`config.mk`:
```
export PLATFORM = ihp-sg13g2
export DESIGN_NAME = regbank_seq_ctrl
export DESIGN_NICKNAME = d
export VERILOG_FILES = /design/src/rtl/regbank_seq_ctrl.sv
export SDC_FILE = /design/constraint.sdc
export NUM_CORES = 1
export LEC_CHECK = 0
export BUFFER_PORTS_ARGS = -buffer_cell sg13g2_buf_1
export CORE_MARGIN = 20
export CORE_UTILIZATION = 49
export CTS_BUF_LIST = sg13g2_buf_2 sg13g2_buf_4 sg13g2_buf_8
export DETAILED_ROUTE_END_ITERATION = 6
export PLACE_DENSITY = 0.87
export SYNTH_ARGS = -nofsm -noshare
export SYNTH_HDL_FRONTEND = slang
export SYNTH_SLANG_ARGS = --single-unit
```
`constraint.sdc`:
```
create_clock -name clk -period 2.18 [get_ports clk]
set_input_delay 0.327 -clock clk [delete_from_list [all_inputs] [get_ports clk]]
set_output_delay 0.327 -clock clk [all_outputs]
set_load 0.01 [all_outputs]
```
`src/rtl/regbank_seq_ctrl.sv`:
```
// Issue sequencer for the 64x32 register bank: takes one decoded op at a time and
// produces single-cycle bank strobes with indices held stable through load latency.
module regbank_seq_ctrl #(
  parameter int RD_LAT = 3,   // must be >= 1
  parameter int AW     = 6,
  parameter int CW     = 31,
  parameter int CNT_W  = 16
) (
  input  logic             clk,
  input  logic             RST,
  input  logic             op_valid,
  output logic             op_ready,
  input  logic [1:0]       op_kind,
  input  logic [3:0]       op_alu,
  input  logic [AW-1:0]    op_dst,
  input  logic [AW-1:0]    op_src,
  input  logic [AW-1:0]    op_src2,
  input  logic [CW-1:0]    op_const,
  output logic [AW-1:0]    bank_src,
  output logic [AW-1:0]    bank_src2,
  output logic [AW-1:0]    bank_dst,
  output logic [AW-1:0]    bank_dstld,
  output logic [CW-1:0]    bank_const,
  output logic [3:0]       bank_opcode,
  output logic             bank_ld,
  output logic             bank_write,
  output logic             bank_read,
  output logic             bank_write_alu,
  output logic             busy,
  output logic [CNT_W-1:0] retired
);

  localparam int WCW = (RD_LAT > 1) ? $clog2(RD_LAT) : 1;

  localparam logic [1:0] K_ALU   = 2'b00;
  localparam logic [1:0] K_LDI   = 2'b01;
  localparam logic [1:0] K_LOAD  = 2'b10;
  localparam logic [1:0] K_STORE = 2'b11;

  typedef enum logic [2:0] {
    IDLE, ALU_EX, ALU_WB, LDI, STORE, LOAD, LD_WAIT
  } state_t;

  state_t         state, state_nxt;
  logic [WCW-1:0] wcnt, wcnt_nxt;
  logic           accept;
  logic           done_nxt;

  always_comb begin
    state_nxt = state;
    wcnt_nxt  = wcnt;
    accept    = 1'b0;
    case (state)
      IDLE: begin
        if (op_valid && op_ready) begin
          accept = 1'b1;
          case (op_kind)
            K_ALU:   state_nxt = ALU_EX;
            K_LDI:   state_nxt = LDI;
            K_LOAD:  state_nxt = LOAD;
            default: state_nxt = STORE;
          endcase
        end
      end
      ALU_EX:  state_nxt = ALU_WB;
      ALU_WB:  state_nxt = IDLE;
      LDI:     state_nxt = IDLE;
      STORE:   state_nxt = IDLE;
      LOAD: begin
        state_nxt = LD_WAIT;
        wcnt_nxt  = WCW'(RD_LAT - 1);
      end
      LD_WAIT: begin
        if (wcnt == '0) state_nxt = IDLE;
        else            wcnt_nxt  = wcnt - WCW'(1);
      end
      default: state_nxt = IDLE;
    endcase
    // The last cycle of an op is where the retire count advances; for loads
    // that is the wait cycle in which the bank captures the returning data.
    done_nxt = (state_nxt == ALU_WB) || (state_nxt == LDI) || (state_nxt == STORE) ||
               ((state_nxt == LD_WAIT) && (wcnt_nxt == '0));
  end

  // Every output is a flop fed from the next-state decode, so strobes line up
  // with the state they belong to without any combinational path to the bank.
  always_ff @(posedge clk) begin
    if (RST) begin
      state          <= IDLE;
      wcnt           <= '0;
      op_ready       <= 1'b0;
      busy           <= 1'b0;
      bank_ld        <= 1'b0;
      bank_write     <= 1'b0;
      bank_read      <= 1'b0;
      bank_write_alu <= 1'b0;
      bank_src       <= '0;
      bank_src2      <= '0;
      bank_dst       <= '0;
      bank_dstld     <= '0;
      bank_const     <= '0;
      bank_opcode    <= '0;
      retired        <= '0;
    end else begin
      state          <= state_nxt;
      wcnt           <= wcnt_nxt;
      op_ready       <= (state_nxt == IDLE);
      busy           <= (state_nxt != IDLE);
      bank_ld        <= (state_nxt == LDI);
      bank_write     <= (state_nxt == STORE);
      bank_read      <= (state_nxt == LOAD);
      bank_write_alu <= (state_nxt == ALU_WB);
      if (done_nxt) retired <= retired + CNT_W'(1);
      // Only the fields an op actually uses are captured; the rest keep
      // whatever the previous op left there.
      if (accept) begin
        case (op_kind)
          K_ALU: begin
            bank_src    <= op_src;
            bank_src2   <= op_src2;
            bank_dst    <= op_dst;
            bank_opcode <= op_alu;
          end
          K_LDI: begin
            bank_dstld <= op_dst;
            bank_const <= op_const;
          end
          K_LOAD: begin
            bank_src2 <= op_src2;
            bank_dst  <= op_dst;
          end
          default: begin
            bank_src  <= op_src;
            bank_src2 <= op_src2;
          end
        endcase
      end
    end
  end

endmodule
```
`ihp-sg13g2_excerpts/config.mk`:
```
# Some lines of ihp-sg13g2/config.mk
# A value set with ?= is a default, which the design's own settings replace.
export DONT_USE_CELLS += \
sg13g2_lgcp_1 \
sg13g2_sighold \
sg13g2_slgcp_1 \
sg13g2_dfrbp_2
export IO_PLACER_V ?= Metal2
export IO_PLACER_H ?= Metal3
export CORE_MARGIN ?= 17.5
export PLACE_DENSITY ?= 0.65
export MIN_ROUTING_LAYER    ?= Metal2
export MAX_ROUTING_LAYER    ?= Metal5
```
`ihp-sg13g2_excerpts/tech.lef`:
```
# Some lines of ihp-sg13g2/lef/sg13g2_tech.lef
LAYER Metal1
  TYPE ROUTING ;
  DIRECTION HORIZONTAL ;
  PITCH 0.42 ;
  WIDTH 0.16 ;
END Metal1
LAYER Metal2
  TYPE ROUTING ;
  DIRECTION VERTICAL ;
  PITCH 0.48 ;
  WIDTH 0.20 ;
END Metal2
LAYER Metal3
  TYPE ROUTING ;
  DIRECTION HORIZONTAL ;
  PITCH 0.42 ;
  WIDTH 0.20 ;
END Metal3
LAYER Metal4
  TYPE ROUTING ;
  DIRECTION VERTICAL ;
  PITCH 0.48 ;
  WIDTH 0.20 ;
END Metal4
LAYER Metal5
  TYPE ROUTING ;
  DIRECTION HORIZONTAL ;
  PITCH 0.42 ;
  WIDTH 0.20 ;
END Metal5
# Some lines of ihp-sg13g2/lef/sg13g2_stdcell.lef
SITE CoreSite
  CLASS CORE ;
  SIZE 0.48 BY 3.78 ;
END CoreSite
```
`ihp-sg13g2_excerpts/setRC.tcl`:
```
# Some lines of ihp-sg13g2/setRC.tcl
# Resistance in kohm and capacitance in pF, per um of wire. Final timing uses extracted values instead.
set_layer_rc -layer Metal2 -resistance 2.53519E-03 -capacitance 1.69121E-04
set_layer_rc -layer Metal3 -resistance 1.54329E-03 -capacitance 1.82832E-04
set_layer_rc -layer Metal4 -resistance 6.31424E-04 -capacitance 1.66454E-04
set_layer_rc -layer Metal5 -resistance 6.84051E-04 -capacitance 8.57431E-05
set_wire_rc -signal -resistance 2.07259E-03 -capacitance 1.73072E-04
set_wire_rc -clock -resistance 2.48603E-03 -capacitance 1.44812E-04
```
`ihp-sg13g2_excerpts/cells.lib`:
```
/* Parts of the Liberty data used for synthesis and timing (excerpt, values as in the source).
   Cells: for some kinds of gate, the type with the most instances after synthesis (run 1). Some
   cells of the worst setup path after synthesis (run 1) are included. Some of that path's arcs have
   their delay table, with only the index points near the path's slews and loads. Everything else is
   left out. */
/* ihp-sg13g2/lib/sg13g2_stdcell_typ_1p20V_25C.lib */
library (sg13g2_stdcell_typ_1p20V_25C) {
  delay_model : table_lookup;
  capacitive_load_unit (1,pf);
  leakage_power_unit : "1pW";
  time_unit : "1ns";
  voltage_unit : "1V";
  nom_temperature : 25;
  nom_voltage : 1.2;
  operating_conditions (sg13g2_stdcell_typ_1p20V_25C) {
    process : 1;
    temperature : 25;
    voltage : 1.2;
  }
  lu_table_template (TIMING_DELAY_7x7ds1) {
    variable_1 : input_net_transition;
    variable_2 : total_output_net_capacitance;
  }
  cell (sg13g2_a21oi_1) {
    area : 9.072;
    cell_leakage_power : 114.477;
    pin (Y) {
      direction : "output";
      function : "!((A1*A2)+B1)";
      timing () {
        related_pin : "A2";
        timing_sense : negative_unate;
        timing_type : combinational;
        cell_rise (TIMING_DELAY_7x7ds1) {
          index_1 ("0.0186, 0.0966, 0.174");
          index_2 ("0.001, 0.0234, 0.039");
          values ( \
            "0.0549455, 0.186451, 0.276798", \
            "0.0831245, 0.219637, 0.310125", \
            "0.100136, 0.247476, 0.338835" \
          );
        }
      }
    }
    pin (A1) {
      direction : "input";
      capacitance : 0.00301392;
    }
    pin (A2) {
      direction : "input";
      capacitance : 0.00304949;
    }
    pin (B1) {
      direction : "input";
      capacitance : 0.00287829;
    }
  }
  cell (sg13g2_and4_1) {
    area : 14.5152;
    pin (X) {
      direction : "output";
      function : "(A*B*C*D)";
      timing () {
        related_pin : "D";
        timing_sense : positive_unate;
        timing_type : combinational;
        cell_rise (TIMING_DELAY_7x7ds1) {
          index_1 ("0.0186, 0.0966, 0.174");
          index_2 ("0.001, 0.0234");
          values ( \
            "0.139669, 0.222515", \
            "0.167619, 0.250848", \
            "0.188147, 0.272422" \
          );
        }
      }
    }
    pin (A) {
      direction : "input";
      capacitance : 0.00236977;
    }
    pin (B) {
      direction : "input";
      capacitance : 0.00249579;
    }
    pin (C) {
      direction : "input";
      capacitance : 0.00249119;
    }
    pin (D) {
      direction : "input";
      capacitance : 0.00249915;
    }
  }
  cell (sg13g2_buf_8) {
    area : 23.5872;
    pin (X) {
      direction : "output";
      function : "A";
      timing () {
        related_pin : "A";
        timing_sense : positive_unate;
        timing_type : combinational;
        cell_rise (TIMING_DELAY_7x7ds1) {
          index_1 ("0.0186, 0.0966, 0.174");
          index_2 ("0.001, 0.1872, 0.312");
          values ( \
            "0.0558704, 0.128711, 0.172578", \
            "0.0936785, 0.167695, 0.211413", \
            "0.118276, 0.194256, 0.23788" \
          );
        }
      }
    }
    pin (A) {
      direction : "input";
      capacitance : 0.00856578;
    }
  }
  cell (sg13g2_dfrbpq_1) {
    area : 48.9888;
    cell_leakage_power : 510.516;
    pin (Q) {
      direction : "output";
      function : "IQ";
      timing () {
        related_pin : "CLK";
        timing_sense : non_unate;
        timing_type : rising_edge;
        cell_rise (TIMING_DELAY_7x7ds1) {
          index_1 ("0.0186, 0.0966");
          index_2 ("0.001, 0.0234");
          values ( \
            "0.156312, 0.221556", \
            "0.193883, 0.259702" \
          );
        }
      }
    }
    pin (CLK) {
      direction : "input";
      capacitance : 0.00276968;
    }
    pin (D) {
      direction : "input";
      capacitance : 0.00141962;
    }
    pin (RESET_B) {
      direction : "input";
      capacitance : 0.00508666;
    }
    ff (IQ,IQN) {
      clear : "RESET_B'";
      clocked_on : "CLK";
      next_state : "D";
    }
  }
  cell (sg13g2_nand2_1) {
    area : 7.2576;
    cell_leakage_power : 81.2456;
    pin (Y) {
      direction : "output";
      function : "!(A*B)";
    }
    pin (A) {
      direction : "input";
      capacitance : 0.00288593;
    }
    pin (B) {
      direction : "input";
      capacitance : 0.00297812;
    }
  }
  cell (sg13g2_nand4_1) {
    area : 10.8864;
    pin (Y) {
      direction : "output";
      function : "!(A*B*C*D)";
      timing () {
        related_pin : "C";
        timing_sense : negative_unate;
        timing_type : combinational;
        cell_fall (TIMING_DELAY_7x7ds1) {
          index_1 ("0.0186, 0.0966, 0.174");
          index_2 ("0.001, 0.0234, 0.039");
          values ( \
            "0.0791897, 0.257114, 0.379621", \
            "0.10484, 0.287102, 0.410026", \
            "0.122763, 0.31317, 0.436788" \
          );
        }
      }
    }
    pin (A) {
      direction : "input";
      capacitance : 0.00287103;
    }
    pin (B) {
      direction : "input";
      capacitance : 0.00301034;
    }
    pin (C) {
      direction : "input";
      capacitance : 0.00302907;
    }
    pin (D) {
      direction : "input";
      capacitance : 0.00299934;
    }
  }
  cell (sg13g2_o21ai_1) {
    area : 9.072;
    cell_leakage_power : 126.64;
    pin (Y) {
      direction : "output";
      function : "!((A1+A2)*B1)";
    }
    pin (A1) {
      direction : "input";
      capacitance : 0.00337155;
    }
    pin (A2) {
      direction : "input";
      capacitance : 0.0033406;
    }
    pin (B1) {
      direction : "input";
      capacitance : 0.00320963;
    }
  }
  cell (sg13g2_or3_1) {
    area : 12.7008;
    pin (X) {
      direction : "output";
      function : "(A+B+C)";
      timing () {
        related_pin : "C";
        timing_sense : positive_unate;
        timing_type : combinational;
        cell_fall (TIMING_DELAY_7x7ds1) {
          index_1 ("0.0966, 0.174");
          index_2 ("0.001, 0.0234, 0.039");
          values ( \
            "0.141305, 0.216676, 0.254781", \
            "0.164365, 0.241043, 0.27962" \
          );
        }
      }
    }
    pin (A) {
      direction : "input";
      capacitance : 0.00259423;
    }
    pin (B) {
      direction : "input";
      capacitance : 0.00252763;
    }
    pin (C) {
      direction : "input";
      capacitance : 0.00240308;
    }
  }
}
```
Word level (Yosys, flattened, before mapping)
Cells that the tools add are included.
{"block": "word_totals", "ff_bits": 86, "input_bits": 58, "out_inout_bits": 81, "elab_cells": 55}
{"block": "op_classes", "addsub": 2, "eq_ne": 10, "mux": 8, "n_bitwise": 2, "n_reduce_logical": 18}
{"cell": "adder 16 x 1 -> 16 bit (second input constant)", "n": 1}
{"cell": "equality test 3 bit (second input constant)", "n": 5}
{"cell": "one-hot mux 3 bit (4 select lines)", "n": 1}
{"cell": "AND reduction 2 bit", "n": 5}
{"cell": "one-hot mux 3 bit (3 select lines)", "n": 1}
{"cell": "equality test 3 x 2 -> 1 bit (second input constant)", "n": 2}
{"cell": "logical NOT 2 bit", "n": 3}
{"cell": "logical NOT 3 bit", "n": 2}
{"cell": "two-way mux 3 bit", "n": 2}
{"cell": "one-hot mux 2 bit (2 select lines)", "n": 1}
{"cell": "OR reduction 2 bit", "n": 2}
{"cell": "equality test 3 x 1 -> 1 bit (second input constant)", "n": 1}
{"cell": "logical OR 1 bit", "n": 3}
{"cell": "nonzero test 3 bit", "n": 1}
{"cell": "equality test 2 x 1 -> 1 bit (second input constant)", "n": 1}
{"cell": "equality test 2 bit (second input constant)", "n": 1}
{"cell": "logical AND 1 bit", "n": 2}
{"cell": "two-way mux 1 bit", "n": 2}
{"cell": "two-way mux 2 bit", "n": 1}
{"cell": "NOT 1 bit", "n": 2}
{"cell": "subtractor 2 x 1 -> 2 bit (second input constant)", "n": 1}

Depth between registers and ports, before layout
Gate-level depths: netlist (run 1).
{"block": "logic_depth", "depth_word": 8, "ltp_mapped": 7, "ltp_nobuf": 5}

Least setup slack after synthesis (run 1)
OpenSTA, ideal clock, no wires.
{"block": "synth_path", "kind": "reg2reg", "start": "register retired[5]", "end": "register retired[13]", "setup_time_ns": 0.126, "arrival_ns": 1.003, "required_time_ns": 2.054, "path_slack_ns": 1.051, "path_stages_with_launch": 7, "path_buffers": 1, "period_less_slack_ns": 1.129, "path_cell_list": "dfrbpq_1 > and4_1 > and4_1 > buf_8 > nand4_1 > or3_1 > a21oi_1"}
{"block": "synth_between", "elab_chain_len": 1}
{"element": "start, declared", "line_no": "30", "rtl": "output logic [CNT_W-1:0] retired"}
{"element": "start signal, assigned", "line_no": "113", "rtl": "if (done_nxt) retired <= retired + CNT_W'(1);"}
{"element": "adder 16 x 1 -> 16 bit", "line_no": "113"}
Every way passes these cells.
A chain may end at the register's enable or synchronous reset.

Worst setup path after layout (run 1)
{"block": "layout_path", "start": "register state[1]", "end": "register bank_dstld[5]"}
{"block": "layout_between", "elab_chain_len": 3}
{"element": "start, declared", "line_no": "44", "rtl": "state_t state, state_nxt;"}
{"element": "start signal, assigned", "line_no": "105", "rtl": "state <= state_nxt;"}
{"element": "logical NOT 3 bit", "line_no": "53", "rtl": "case (state)"}
{"element": "two-way mux 1 bit", "line_no": "53"}
{"element": "AND reduction 2 bit (no source line)"}
{"element": "end signal, assigned", "line_no": "125", "rtl": "bank_dstld <= op_dst;"}
{"element": "end, declared", "line_no": "22", "rtl": "output logic [AW-1:0] bank_dstld,"}
Every way passes these cells.

Use of the excerpt's cells after synthesis (run 1)
{"lib_cell": "nand2_1", "n": 106, "area_um2": 769.3}
{"lib_cell": "dfrbpq_1", "n": 86, "area_um2": 4213.0}
{"lib_cell": "a21oi_1", "n": 77, "area_um2": 698.5}
{"lib_cell": "o21ai_1", "n": 26, "area_um2": 235.9}
{"lib_cell": "or3_1", "n": 10, "area_um2": 127.0}
{"lib_cell": "and4_1", "n": 4, "area_um2": 58.1}
{"lib_cell": "nand4_1", "n": 4, "area_um2": 43.5}
{"lib_cell": "buf_8", "n": 2, "area_um2": 47.2}
{"lib_cell": "other types (22)", "n": 98, "area_um2": 887.2}
{"lib_cell": "total", "n": 413, "area_um2": 7079.7}

Worst setup path after synthesis (run 1), arc by arc
OpenSTA, ideal clock, no wires.
{"block": "synth_path_start", "kind": "reg2reg", "launch_clk_at_ns": 0.0000}
{"lib_cell": "dfrbpq_1", "pins": "CLK->Q", "edges": "rise->rise", "in_slew_ns": 0.0000, "load_cap_pF": 0.0214, "arc_delay_ns": 0.2066, "out_arrival_ns": 0.2066}
{"lib_cell": "and4_1", "pins": "D->X", "edges": "rise->rise", "in_slew_ns": 0.0954, "load_cap_pF": 0.0086, "arc_delay_ns": 0.1953, "out_arrival_ns": 0.4019}
{"lib_cell": "and4_1", "pins": "D->X", "edges": "rise->rise", "in_slew_ns": 0.0606, "load_cap_pF": 0.0087, "arc_delay_ns": 0.1833, "out_arrival_ns": 0.5852}
{"lib_cell": "buf_8", "pins": "A->X", "edges": "rise->rise", "in_slew_ns": 0.0614, "load_cap_pF": 0.0247, "arc_delay_ns": 0.0860, "out_arrival_ns": 0.6712}
{"lib_cell": "nand4_1", "pins": "C->Y", "edges": "rise->fall", "in_slew_ns": 0.0277, "load_cap_pF": 0.0055, "arc_delay_ns": 0.1177, "out_arrival_ns": 0.7889}
{"lib_cell": "or3_1", "pins": "C->X", "edges": "fall->fall", "in_slew_ns": 0.1052, "load_cap_pF": 0.0030, "arc_delay_ns": 0.1506, "out_arrival_ns": 0.9395}
{"lib_cell": "a21oi_1", "pins": "A2->Y", "edges": "fall->rise", "in_slew_ns": 0.0351, "load_cap_pF": 0.0014, "arc_delay_ns": 0.0633, "out_arrival_ns": 1.0029}
{"block": "synth_path_end", "arrival_ns": 1.0029, "required_time_ns": 2.0536, "path_slack_ns": 1.0508}

==> summary.log, run 1 <==
INFO  critical_path  cp_launch_point=state[1]
INFO  critical_path  critical_path_cell_count=7
INFO  synthesis      yosys_register_bits=86
INFO  final_layout   layout-drive-gt1-share=0.0344
INFO  global_route   grt_pass1_wl=23,600µm
INFO  clock_network  clockRootBuffer=sg13g2_buf_4
INFO  clock_network  cts-hold-fix-buffers=0
INFO  place          postPlaceCellArea=0.00868mm²
INFO  final_layout   final_design_area_no_fill=0.00913mm²
INFO  clock_network  cts_resized=0
INFO  critical_path  cp-endpoint=bank_dstld[5]
INFO  critical_path  worst_setup_path_end_kind=flop
INFO  synthesis      post_synth_mux_area_share=0.00769
INFO  floorplanning  floorplan_die_area=0.0257mm²
INFO  clock_network  number_of_clock_buffers_inserted_by_tritoncts=17
INFO  critical_path  crit_path_max_fanout=8
INFO  power_and_ir_drop power_leakage=345nW
INFO  timing         rsz0062_at_grt=false
INFO  timing         worst_slew_margin_rel=0.848
INFO  clock_network  max-clock-path-buffers=2
INFO  place          place_congestion=0.571
INFO  clock_network  clk_transition_reported_paths=0.03ns
INFO  synthesis      ys_warn_count=1
INFO  synthesis      synthDistinctLibCells=30
INFO  synthesis      mapped_cell_area=0.00708mm²
INFO  synthesis      synthesized_area_fraction_occupied_by_and_or_nand_nor_cells=0.214
INFO  timing         max_fanout_violation_count=1
INFO  place          dp_worst_setup_slack=0.481ns
INFO  floorplanning  die_width=160µm
INFO  synthesis      synth_top_cells_by_area=sg13g2_dfrbpq_1 (60%), sg13g2_nand2_1 (11%), sg13g2_a21oi_1 (9.9%)
INFO  synthesis      netlist.top_cell.by_area=sg13g2_dfrbpq_1
INFO  place          post-dp-hpwl=12,500µm
INFO  detailed_routing detail_route.wl_per_cell=22.9µm
INFO  power_and_ir_drop ir_drop=7.55mV
INFO  floorplanning  die_h=160µm
INFO  clock_network  post-cts-setup-buffer-count=0
INFO  critical_path  critical_path_class=reg -> reg
INFO  critical_path  worst_ep_arrival_time=1.68ns
INFO  synthesis      netlist_instances=413
INFO  critical_path  timing.critical_path.slowest_stage_cell=sg13g2_nor2_1
INFO  floorplanning  starting_density=0.503
INFO  final_layout   finalNetCount=718
INFO  critical_path  timing.critical_path.cells=nor2_2 > nand3_1 > nor2_1 > buf_1 > buf_1 > nand2_1 > a21oi_1
INFO  timing         final_period_minus_worst_setup_slack=1.48ns
INFO  detailed_routing number_of_drc_markers_in_iteration_0=178
INFO  detailed_routing ant_nets=0
INFO  global_route   maximum_number_of_pins_on_one_net_before_global_route_repair=17
INFO  timing         final_count_of_pins_violating_max_slew=0
INFO  critical_path  reg2reg_depth=7
INFO  detailed_routing vias=3,515
INFO  synthesis      dominant_combinational_cell_family_by_area_after_synthesis=simple AND/OR/NAND/NOR gates
INFO  worst_hold_path worst_hold_path_class=in -> reg
INFO  critical_path  critical_path.n_buffers_inverters=2
INFO  final_layout   layout-area-overhead-vs-synth=28.9%
INFO  power_and_ir_drop post-layout-total-power=3.32mW
INFO  synthesis      syn-mean-instance-area=17.1µm²
INFO  synthesis      yosysSeqAreaShare=0.595
INFO  power_and_ir_drop power-per-cell-area=364mW/mm²
INFO  global_route   grt_overflow=0
INFO  global_route   antenna_found_initial=0
INFO  clock_network  cts.htree.levels=4
INFO  critical_path  timing.critical_path.max_delay_family=simple AND/OR/NAND/NOR gates
INFO  place          placed_cells=641
INFO  critical_path  max_stage_delay=0.29ns
INFO  synthesis      compound_cell_area_share_of_the_yosys_netlist=0.135
INFO  synthesis      netlist.area_leader.share=0.595
INFO  synthesis      synth-main-ff-cell=sg13g2_dfrbpq_1
INFO  timing         post_route_setup_tns=0ns
INFO  floorplanning  coreArea=0.0141mm²
INFO  timing         timing.final.hold_violations=0
INFO  final_layout   final_util=0.649
INFO  global_route   vias_in_the_first_global_route=3,396
INFO  final_layout   fin_cells=668
INFO  detailed_routing avgViaCountPerCell=5.26
INFO  timing         fin_worst_hold_slack=0.158ns
INFO  floorplanning  top_level_ports=139
INFO  clock_network  cts_sink_cnt=86
INFO  run_status     violations=fanout limit
INFO  detailed_routing routed_wirelength=15,300µm
INFO  detailed_routing firstDrtPassIters=6
INFO  detailed_routing drt_drc_violations_left=0
INFO  flow_run       cap_viol_max_count=0
INFO  critical_path  ff2ff_setup_slack=0.70ns
INFO  floorplanning  tap_cells=0
INFO  timing         clock.fmax=676MHz
INFO  place          io_buffer_count=138
INFO  run_status     status=finished with violations
INFO  clock_network  clock_latency_at_the_later_pin_of_the_worst_skew_pair=0.34ns
INFO  global_route   groute.usage.overall=0.0818
INFO  critical_path  setup.worst_path.start_class=flop
INFO  critical_path  critical_path.reg2reg.startpoint=state[1]
INFO  critical_path  data_required_time_at_the_worst_endpoint=2.38ns
INFO  timing         worst_slack=0.701ns
INFO  synthesis      synth_xor_xnor_area_share=0.00615
INFO  clock_network  cts_tree=built
INFO  timing         tightestPinTransition=0.380ns
INFO  final_layout   antennaDiodeCount=0
INFO  critical_path  critical_register_to_register_path_endpoint=bank_dstld[5]
INFO  floorplanning  num_rows=31
INFO  timing         final-setup-viol-count=0
INFO  timing         finalClockSkew=0.00500ns
INFO  timing         period_share=0.679
INFO  critical_path  worst_path_most_repeated_cell=sg13g2_buf_1
-- sequential cells by signal, indices dropped and copies added (netlist names), 2 cells and up --
name and count:
bank_src2 6, bank_opcode 4, state 3, bank_const 31, bank_dstld 6, retired 16
wcnt 2, bank_dst 6, bank_src 6
-- layout by cell type, fill, tap and decap left out, types with 5 or more instances in the layout --
cell type / count
sg13g2_and2_1: 5
sg13g2_nor3_1: 6
sg13g2_nor2_1: 16
sg13g2_dfrbpq_1: 86
sg13g2_buf_1: 167
sg13g2_a21oi_1: 77
sg13g2_nand3_1: 7
sg13g2_or3_1: 10
sg13g2_buf_8: 16
sg13g2_nand2b_1: 11
sg13g2_o21ai_1: 26
sg13g2_inv_1: 18
sg13g2_tiehi: 86
sg13g2_nand2_1: 106
-- layer usage --
layer   GRT usage  wire [µm]  vias to the layer above
Metal2      0.233       8940                     1566
Metal5          0          2                        -
Metal4          0        301                        2
Metal3      0.109       6060                       74
Metal1          -          -                     1873
-- worst min path at each step --
| stage | from | to | slack [ns] | cells past startpoint |
|---|---|---|---|---|
| floorplan | bank_const[0] | bank_const[0] | 0.30 | 2 |
| global placement | bank_const[8] | bank_const[8] | 0.28 | 2 |
| detailed placement | bank_const[21] | bank_const[21] | 0.29 | 2 |
| CTS | op_const[19] | bank_const[19] | 0.14 | 3 |
| global route | op_src[5] | bank_src[5] | 0.13 | 3 |
| finish | op_src2[2] | bank_src2[2] | 0.16 | 3 |
-- cell families after synthesis --
family / after synthesis
AOI/OAI and AO/OA: 105
xor gates and xnor gates: 3
buffers and inverters: 34
DFF: 86
muxes: 3
other: 1
and+or+nand+nor: 181
-- cells in the mapped netlist (2+ instances only) --
library cell and number:
sg13g2_a21oi_1 77, sg13g2_a22oi_1 2, sg13g2_and2_1 5, sg13g2_and3_2 2
sg13g2_and4_1 4, sg13g2_buf_1 13, sg13g2_buf_2 10, sg13g2_buf_8 2
sg13g2_dfrbpq_1 86, sg13g2_inv_1 8, sg13g2_mux2_1 3, sg13g2_nand2_1 106
sg13g2_nand2b_1 11, sg13g2_nand3_1 7, sg13g2_nand4_1 4, sg13g2_nor2_1 16
sg13g2_nor2b_1 3, sg13g2_nor3_1 6, sg13g2_o21ai_1 26, sg13g2_or2_1 2
sg13g2_or3_1 10, sg13g2_xnor2_1 2
-- area by class of cell --
cell class / count / area (µm²)
Tie cell: 86 / 624
Timing Repair Buffer: 169 / 1230
Clock inverter: 10 / 54.4
Fill cell: 730 / 4940
Clock buffer: 17 / 392
Sequential cell: 86 / 4210
Inverter: 8 / 43.5
Multi-Input combinational cell: 292 / 2570
-- where the power goes --
| part | internal, mW | switching, mW | total (mW) |
|---|---|---|---|
| logic | 0.0530 | 0.105 | 0.158 |
| registers | 2.18 | 0.0131 | 2.19 |
| clock network | 0.567 | 0.406 | 0.973 |
| total | 2.80 | 0.524 | 3.32 |
-- worst register-to-register path: cells and delay by family (launching register included) --
family | cells | stage delay (ns)
compound gates | 1 | 0.08
buf+inv | 2 | 0.33
simple gates | 4 | 0.71
flops | 1 | 0.23
Power figures use the tool's default switching activity.
==> run 2: changes to the inputs <==
--- a/config.mk
+++ b/config.mk
@@ -7,10 +7,10 @@
 export LEC_CHECK = 0
 export BUFFER_PORTS_ARGS = -buffer_cell sg13g2_buf_1
 export CORE_MARGIN = 20
-export CORE_UTILIZATION = 49
+export CORE_UTILIZATION = 47
 export CTS_BUF_LIST = sg13g2_buf_2 sg13g2_buf_4 sg13g2_buf_8
 export DETAILED_ROUTE_END_ITERATION = 6
-export PLACE_DENSITY = 0.87
+export PLACE_DENSITY = 0.88
 export SYNTH_ARGS = -nofsm -noshare
 export SYNTH_HDL_FRONTEND = slang
 export SYNTH_SLANG_ARGS = --single-unit
==> constraint.sdc (replaced) <==
create_clock -name clk -period 1.35 [get_ports clk]
set_input_delay 0.2025 -clock clk [delete_from_list [all_inputs] [get_ports clk]]
set_output_delay 0.2025 -clock clk [all_outputs]
set_load 0.01 [all_outputs]
==> run 2 against run 1 <==
Effect of this change:
- the run still ends with fanout limit unresolved
- wire length increased by 2.5%
- sequential share of layout area decreased by 0.75 points
- first-iteration DRC count decreased by 31%
- sequential cell count unchanged
- clock power increased by 61%
- global-route usage about the same
- total power increased by 62%
- setup slack got worse by 0.66 ns
- utilization decreased by 0.22 points
- non-clock buffer count increased by 14
- critical endpoint is now retired[13]
==> summary.log, run 2 (synthesis results as in run 1) <==
INFO  final_layout   layout-drive-gt1-share=0.0484 [+0.0140]
INFO  worst_hold_path hold_path_depth=3 [unchanged]
INFO  detailed_routing routed_wirelength=15,700µm [+2.5%]
INFO  global_route   grt_pass1_wl=24,300µm [+3.0%]
INFO  final_layout   mostFrequentLayoutCells=sg13g2_buf_1 (174), sg13g2_nand2_1 (106), sg13g2_dfrbpq_1 (86), sg13g2_tiehi (86), sg13g2_a21oi_1 (77)
INFO  timing         period_share=0.966 [+0.288]
INFO  final_layout   largest_registers=bank_const x31, retired x16
INFO  clock_network  cts.htree.levels=4 [unchanged]
INFO  worst_hold_path worst_hold_path_class=in -> reg
INFO  detailed_routing ant_nets=0 [unchanged]
INFO  clock_network  cts_sink_cnt=86 [unchanged]
INFO  timing         clock.fmax=767MHz [+13%]
INFO  clock_network  cts-hold-fix-buffers=0 [unchanged]
INFO  floorplanning  num_rows=31 [unchanged]
INFO  timing         final_period_minus_worst_setup_slack=1.30ns [-0.175 ns]
INFO  detailed_routing avgViaCountPerCell=5.18 [-1.6%]
INFO  critical_path  worst_setup_path_end_kind=flop
INFO  clock_network  max-clock-path-buffers=2 [unchanged]
INFO  power_and_ir_drop power-per-cell-area=579mW/mm² [+59%]
INFO  clock_network  number_of_clock_buffers_inserted_by_tritoncts=17 [unchanged]
INFO  worst_hold_path min_from=op_src2[1]
INFO  timing         tightestPinTransition=0.250ns [-0.130 ns]
INFO  critical_path  crit_path_max_fanout=8 [unchanged]
INFO  power_and_ir_drop ir_drop=8.95mV [+19%]
INFO  detailed_routing number_of_drc_markers_in_iteration_0=122 [-31%]
INFO  global_route   grt_overflow=0 [unchanged]
INFO  final_layout   layout-area-overhead-vs-synth=31.0%
INFO  global_route   antenna_found_initial=0 [unchanged]
INFO  timing         timing.final.hold_violations=0 [unchanged]
INFO  detailed_routing metal4_wirelength=419µm [+39%]
INFO  clock_network  clock_latency_at_the_later_pin_of_the_worst_skew_pair=0.33ns [about the same]
INFO  timing         max_fanout_violation_count=1 [unchanged]
INFO  timing         final_count_of_pins_violating_max_slew=0 [unchanged]
INFO  critical_path  ff2ff_setup_slack=0.05ns [-0.66 ns]
INFO  detailed_routing drt_drc_violations_left=0 [unchanged]
INFO  final_layout   fin_cells=682 [+2.1%]
INFO  critical_path  cp_launch_point=retired[4]
INFO  power_and_ir_drop power_leakage=350nW [+1.5%]
INFO  critical_path  critical_path_class=reg -> reg
INFO  critical_path  critical_register_to_register_path_endpoint=retired[13]
INFO  timing         finalClockSkew=0.00558ns [+0.000583 ns]
INFO  place          placed_cells=655 [+2.2%]
INFO  clock_network  clk_transition_reported_paths=0.04ns [about the same]
INFO  power_and_ir_drop post-layout-total-power=5.37mW [+62%]
INFO  detailed_routing metal3RoutedLength=6250µm [+3.1%]
INFO  final_layout   largest_register_ffs=31 [unchanged]
INFO  floorplanning  tap_cells=0 [unchanged]
INFO  floorplanning  starting_density=0.494 [-0.00987]
INFO  detailed_routing metal2_length=9020µm [+0.92%]
INFO  detailed_routing detail_route.wl_per_cell=23.0µm [+0.42%]
INFO  critical_path  reg2reg_depth=5 [-2]
INFO  final_layout   fillerInstances=761 [+4.2%]
INFO  global_route   vias_in_the_first_global_route=3,537 [+4.2%]
INFO  place          post-dp-hpwl=13,000µm [+3.9%]
INFO  global_route   groute.usage.overall=0.0823 [+0.000491]
INFO  global_route   maximum_number_of_pins_on_one_net_before_global_route_repair=17 [unchanged]
INFO  worst_hold_path timing.hold.worst_endpoint=bank_src2[1]
INFO  floorplanning  die_h=163µm [+1.6%]
INFO  final_layout   largest-register=bank_const
INFO  critical_path  critical_path.reg2reg.startpoint=retired[4]
INFO  final_layout   antennaDiodeCount=0 [unchanged]
INFO  place          place_congestion=0.572 [+0.14%]
INFO  floorplanning  die_width=163µm [+1.6%]
INFO  floorplanning  top_level_ports=139 [unchanged]
INFO  floorplanning  floorplan_die_area=0.0265mm² [+3.2%]
INFO  critical_path  data_required_time_at_the_worst_endpoint=1.55ns [-0.83 ns]
INFO  clock_network  cts_tree=built
INFO  final_layout   layout.cells.most_common=sg13g2_buf_1
INFO  run_status     status=finished with violations
INFO  detailed_routing firstDrtPassIters=4 [-2]
INFO  place          io_buffer_count=138 [unchanged]
INFO  flow_run       cap_viol_max_count=0 [unchanged]
INFO  final_layout   finalNetCount=732 [+1.9%]
INFO  timing         worst_slew_margin_rel=0.900 [+0.0518]
INFO  timing         final-setup-viol-count=0 [unchanged]
INFO  detailed_routing vias=3,530 [+0.43%]
INFO  clock_network  clockRootBuffer=sg13g2_buf_4
INFO  run_status     violations=fanout limit
INFO  critical_path  worst_ep_arrival_time=1.50ns [-0.18 ns]
INFO  critical_path  setup.worst_path.start_class=flop
INFO  floorplanning  coreArea=0.0143mm² [+2.0%]
-- run 2: worst max path at each step --
stage,to,slack (ns),cells after the start
final,retired[13],0.05,5
after global routing,retired[13],-0.003,5
after CTS,retired[13],0.04,5
after detailed placement,retired[13],0.06,5
after global placement,bank_const[11],0.14,7
after floorplan,retired[13],0.22,6
-- run 2: layout make-up --
cell class              instances  area [µm²]  area share
repair buffers                183        1370       0.148
multi-input cells             292        2580       0.278
clock buffers                  17         392      0.0422
flip-flops and latches         86        4210       0.454
inverters                       8        43.5     0.00469
tie cells                      86         624      0.0673
clock inverters                10        54.4     0.00587
-- run 2: where the power goes --
part | internal [mW] | switching (mW)
Clock | 0.915 | 0.654
Combinational | 0.0950 | 0.171
Sequential | 3.51 | 0.0215
Total | 4.52 | 0.846
-- run 2: repair_timing --
action                     4_1_cts  5_1_grt
setup endpoints to repair        0       11
setup buffers                    0        0
resized for setup                0        4
-- run 2: worst max-delay path, stage by stage, from the launching register on --
cell,delay [ns]
sg13g2_dfrbpq_1,0.23
sg13g2_and4_1,0.22
sg13g2_and4_2,0.27
sg13g2_nand4_1,0.19
sg13g2_or3_1,0.17
sg13g2_a21oi_1,0.10
-- run 2: metrics by stage --
| stage | utilization | area (µm²) | hold slack [ns] | worst slack, ns | setup TNS (ns) |
|---|---|---|---|---|---|
| after global routing | 0.647 | 9280 | 0.00359 | -0.00284 | -0.00284 |
| after CTS | 0.646 | 9260 | 0.0148 | 0.0403 | 0 |
| after detailed placement | 0.615 | 8820 | 0.290 | 0.0561 | 0 |
| after global placement | 0.615 | 8820 | 0.282 | 0.135 | 0 |
| after floorplan | - | 7700 | 0.303 | 0.221 | 0 |
| final | 0.647 | 9280 | 0.0345 | 0.0455 | 0 |
-- run 2: metal layers --
layer   share of wire  track usage  vias to the layer above
Metal1              -            -                     1901
Metal2           0.58        0.228                     1538
Metal3           0.40        0.115                       91
Metal4          0.027            0                        0
Metal5              0            0                        -
==> run 3: changes to the inputs <==
--- a/config.mk
+++ b/config.mk
@@ -6,11 +6,11 @@
 export NUM_CORES = 1
 export LEC_CHECK = 0
 export BUFFER_PORTS_ARGS = -buffer_cell sg13g2_buf_1
-export CORE_MARGIN = 20
+export CORE_MARGIN = 22
 export CORE_UTILIZATION = 47
 export CTS_BUF_LIST = sg13g2_buf_2 sg13g2_buf_4 sg13g2_buf_8
 export DETAILED_ROUTE_END_ITERATION = 6
-export PLACE_DENSITY = 0.88
+export PLACE_DENSITY_LB_ADDON = 0.3
 export SYNTH_ARGS = -nofsm -noshare
 export SYNTH_HDL_FRONTEND = slang
 export SYNTH_SLANG_ARGS = --single-unit
==> run 3 against run 2 <==
Effect of this change:
- the flow still finishes with violations (fanout limit)
- first-iteration DRC count fell by 4.1%
- non-clock buffer count fell by 4
- utilization fell by 2.3 points
- global-route usage fell by 0.46 points
- count of clock-buffer cells in the layout did not move
- total power fell by 0.12%
- final cell count fell by 0.59%
- sequential power barely moved
- die area rose by 5.0%
- maximum frequency rose by 4.0%
- final area fell by 0.41%
- wire length fell by 1.1%
- critical path type unchanged
==> summary.log, run 3 (synthesis results as in run 1) <==
INFO  run_status     status=finished with violations
INFO  run_status     violations=fanout limit
INFO  critical_path  critical_register_to_register_path_endpoint=retired[14]
INFO  final_layout   fillerInstances=820 [+7.8%]
INFO  timing         period_share=0.929 [-0.0370]
INFO  timing         finalClockSkew=0.00262ns [-0.00296 ns]
INFO  place          place_congestion=0.554 [-3.1%]
INFO  detailed_routing routed_wirelength=15,500µm [-1.1%]
INFO  detailed_routing metal3RoutedLength=6290µm [+0.67%]
INFO  power_and_ir_drop power.share.switching=0.157 [-0.000761]
INFO  detailed_routing drt_drc_violations_left=0 [unchanged]
INFO  critical_path  critical_path_class=reg -> reg
INFO  power_and_ir_drop switching_power_of_the_nets=0.841mW [-0.60%]
INFO  floorplanning  coreArea=0.0148mm² [+3.2%]
INFO  floorplanning  floorplan_die_area=0.0278mm² [+5.0%]
INFO  final_layout   layout.cells.most_common=sg13g2_buf_1
INFO  worst_hold_path min_from=op_const[4]
INFO  critical_path  crit_path_max_fanout=8 [unchanged]
INFO  clock_network  clock_latency_at_the_later_pin_of_the_worst_skew_pair=0.33ns [about the same]
INFO  power_and_ir_drop post-layout-total-power=5.36mW [-0.12%]
INFO  floorplanning  top_level_ports=139 [unchanged]
INFO  detailed_routing number_of_drc_markers_in_iteration_0=117 [-4.1%]
INFO  clock_network  number_of_clock_buffers_inserted_by_tritoncts=17 [unchanged]
INFO  detailed_routing metal4_wirelength=237µm [-43%]
INFO  critical_path  critical_path.reg2reg.startpoint=retired[5]
INFO  place          postPlaceCellArea=0.00877mm² [-0.60%]
INFO  floorplanning  die_h=167µm [+2.5%]
INFO  detailed_routing avgViaCountPerCell=5.07 [-2.0%]
INFO  global_route   grt_overflow=0 [unchanged]
INFO  timing         worst_slew_margin_rel=0.883 [-0.0170]
INFO  power_and_ir_drop power.clock.fraction=0.292 [about the same]
INFO  timing         clock.fmax=797MHz [+4.0%]
INFO  global_route   grt_pass1_wl=24,700µm [+1.3%]
INFO  final_layout   final_design_area_no_fill=0.00924mm² [-0.41%]
INFO  power_and_ir_drop reg_power_frac=0.659 [about the same]
INFO  detailed_routing vias=3,440 [-2.5%]
INFO  place          post-dp-hpwl=12,900µm [-0.46%]
INFO  timing         fin_worst_hold_slack=0.0322ns [-0.00230 ns]
INFO  floorplanning  die_width=167µm [+2.5%]
INFO  timing         max_fanout_violation_count=1 [unchanged]
INFO  timing         final_period_minus_worst_setup_slack=1.25ns [-0.0499 ns]
INFO  timing         final_count_of_pins_violating_max_slew=0 [unchanged]
INFO  global_route   antenna_found_initial=0 [unchanged]
INFO  clock_network  clk_transition_reported_paths=0.04ns [about the same]
INFO  clock_network  cts_tree=built
INFO  power_and_ir_drop power-per-cell-area=581mW/mm² [+0.29%]
INFO  final_layout   largest-register=bank_const
INFO  critical_path  reg2reg_depth=5 [unchanged]
INFO  timing         tightestPinTransition=0.293ns [+0.0425 ns]
INFO  final_layout   multi_input_area=0.00258mm² [about the same]
INFO  detailed_routing ant_nets=0 [unchanged]
INFO  critical_path  data_required_time_at_the_worst_endpoint=1.55ns [about the same]
INFO  detailed_routing detail_route.wl_per_cell=22.9µm [-0.52%]
INFO  worst_hold_path hold_path_depth=3 [unchanged]
INFO  final_layout   largest_registers=bank_const x31, retired x16
INFO  detailed_routing firstDrtPassIters=4 [unchanged]
INFO  global_route   vias_in_the_first_global_route=3,616 [+2.2%]
INFO  final_layout   layout-drive-gt1-share=0.0442 [-0.00414]
INFO  detailed_routing metal2_length=8990µm [-0.37%]
INFO  worst_hold_path worst_hold_path_class=in -> reg
INFO  final_layout   area.sequential=0.00421mm² [unchanged]
INFO  power_and_ir_drop ir_drop=6.79mV [-24%]
INFO  timing         final-setup-viol-count=0 [unchanged]
INFO  clock_network  clockRootBuffer=sg13g2_buf_4
INFO  floorplanning  num_rows=32 [+3.2%]
INFO  floorplanning  tap_cells=0 [unchanged]
INFO  critical_path  ff2ff_setup_slack=0.1ns [+0.05 ns]
INFO  final_layout   mostFrequentLayoutCells=sg13g2_buf_1 (173), sg13g2_nand2_1 (106), sg13g2_dfrbpq_1 (86), sg13g2_tiehi (86), sg13g2_a21oi_1 (76)
INFO  critical_path  worst_setup_path_end_kind=flop
INFO  final_layout   largest_register_ffs=31 [unchanged]
INFO  power_and_ir_drop power_leakage=379nW [+8.2%]
INFO  global_route   maximum_number_of_pins_on_one_net_before_global_route_repair=17 [unchanged]
INFO  timing         timing.final.hold_violations=0 [unchanged]
INFO  power_and_ir_drop combinationalPowerShare=0.049 [about the same]
INFO  floorplanning  starting_density=0.478 [-0.0154]
INFO  clock_network  cts_sink_cnt=86 [unchanged]
INFO  final_layout   layout-area-overhead-vs-synth=30.5%
INFO  critical_path  setup.worst_path.start_class=flop
INFO  clock_network  cts.htree.levels=4 [unchanged]
INFO  place          io_buffer_count=138 [unchanged]
INFO  global_route   groute.usage.overall=0.0777 [-0.00458]
INFO  worst_hold_path timing.hold.worst_endpoint=bank_const[4]
INFO  critical_path  worst_ep_arrival_time=1.46ns [-0.04 ns]
INFO  clock_network  max-clock-path-buffers=2 [unchanged]
INFO  final_layout   finalNetCount=728 [-0.55%]
INFO  flow_run       cap_viol_max_count=0 [unchanged]
INFO  power_and_ir_drop intPower=4.52mW [about the same]
INFO  final_layout   antennaDiodeCount=0 [unchanged]
run 3: changes by cell type in the layout (fill, tap and decap cells not counted):
cell,before,now
sg13g2_a21oi_1,77,76
sg13g2_buf_1,174,173
sg13g2_buf_4,3,2
sg13g2_nor2_2,2,1
sg13g2_nor2_1,15,16
sg13g2_buf_2,6,4
sg13g2_a21oi_2,0,1
run 3: area by class of cell:
| class | instances | area share |
|---|---|---|
| clock inverters | 10 | 0.00589 |
| multi-input cells | 292 | 0.279 |
| tie cells | 86 | 0.0676 |
| repair buffers | 179 | 0.144 |
| flip-flops and latches | 86 | 0.456 |
| clock buffers | 17 | 0.0424 |
| inverters | 8 | 0.00471 |
run 3: critical path, cell delays in order (launching register included):
cell and delay, ns:
sg13g2_dfrbpq_1 0.23, sg13g2_and4_1 0.21, sg13g2_and4_2 0.27, sg13g2_nand4_1 0.18, sg13g2_or3_1 0.17, sg13g2_a21oi_1 0.08
run 3: power by group through the flow:
stage / clock network [mW] / logic [mW] / registers [mW]
after floorplan: 0 / 0.140 / 3.58
after global placement: 0 / 0.252 / 3.57
after detailed placement: 0 / 0.257 / 3.57
after CTS: 1.61 / 0.258 / 3.54
after global routing: 1.70 / 0.298 / 3.54
final: 1.57 / 0.263 / 3.54
run 3: worst max-delay path by stage:
stage	startpoint	to	slack, ns	depth (start not counted)
2_1_floorplan	retired[5]	retired[13]	0.22	6
3_3_place_gp	op_valid	bank_const[16]	0.07	7
3_5_place_dp	op_valid	bank_const[24]	0.05	8
4_1_cts	retired[5]	retired[11]	0.07	5
5_1_grt	state[0]	bank_const[28]	-0.0004	8
6_report	retired[5]	retired[14]	0.1	5
run 3: layer usage:
layer / GRT usage / vias to the layer above / share of wire
Metal3: 0.110 / 63 / 0.41
Metal2: 0.214 / 1482 / 0.58
Metal5: 0 / - / 0
Metal1: - / 1895 / -
Metal4: 0 / 0 / 0.015
run 3: through the flow:
step | std cells | util | setup slack, ns | setup TNS [ns]
after floorplan | 498 | - | 0.221 | 0
after global placement | 650 | 0.592 | 0.0723 | 0
after detailed placement | 650 | 0.592 | 0.0487 | 0
after CTS | 677 | 0.622 | 0.0696 | 0
after global routing | 678 | 0.624 | -0.000448 | -0.000448
final | 678 | 0.624 | 0.0954 | 0
run 3: timing repair:
action | in CTS | in global routing
endpoints found under the hold margin | 0 | 0
gates resized for setup | 0 | 3
hold buffers | 0 | 0
setup endpoints to repair | 0 | 26
setup buffers | 0 | 1
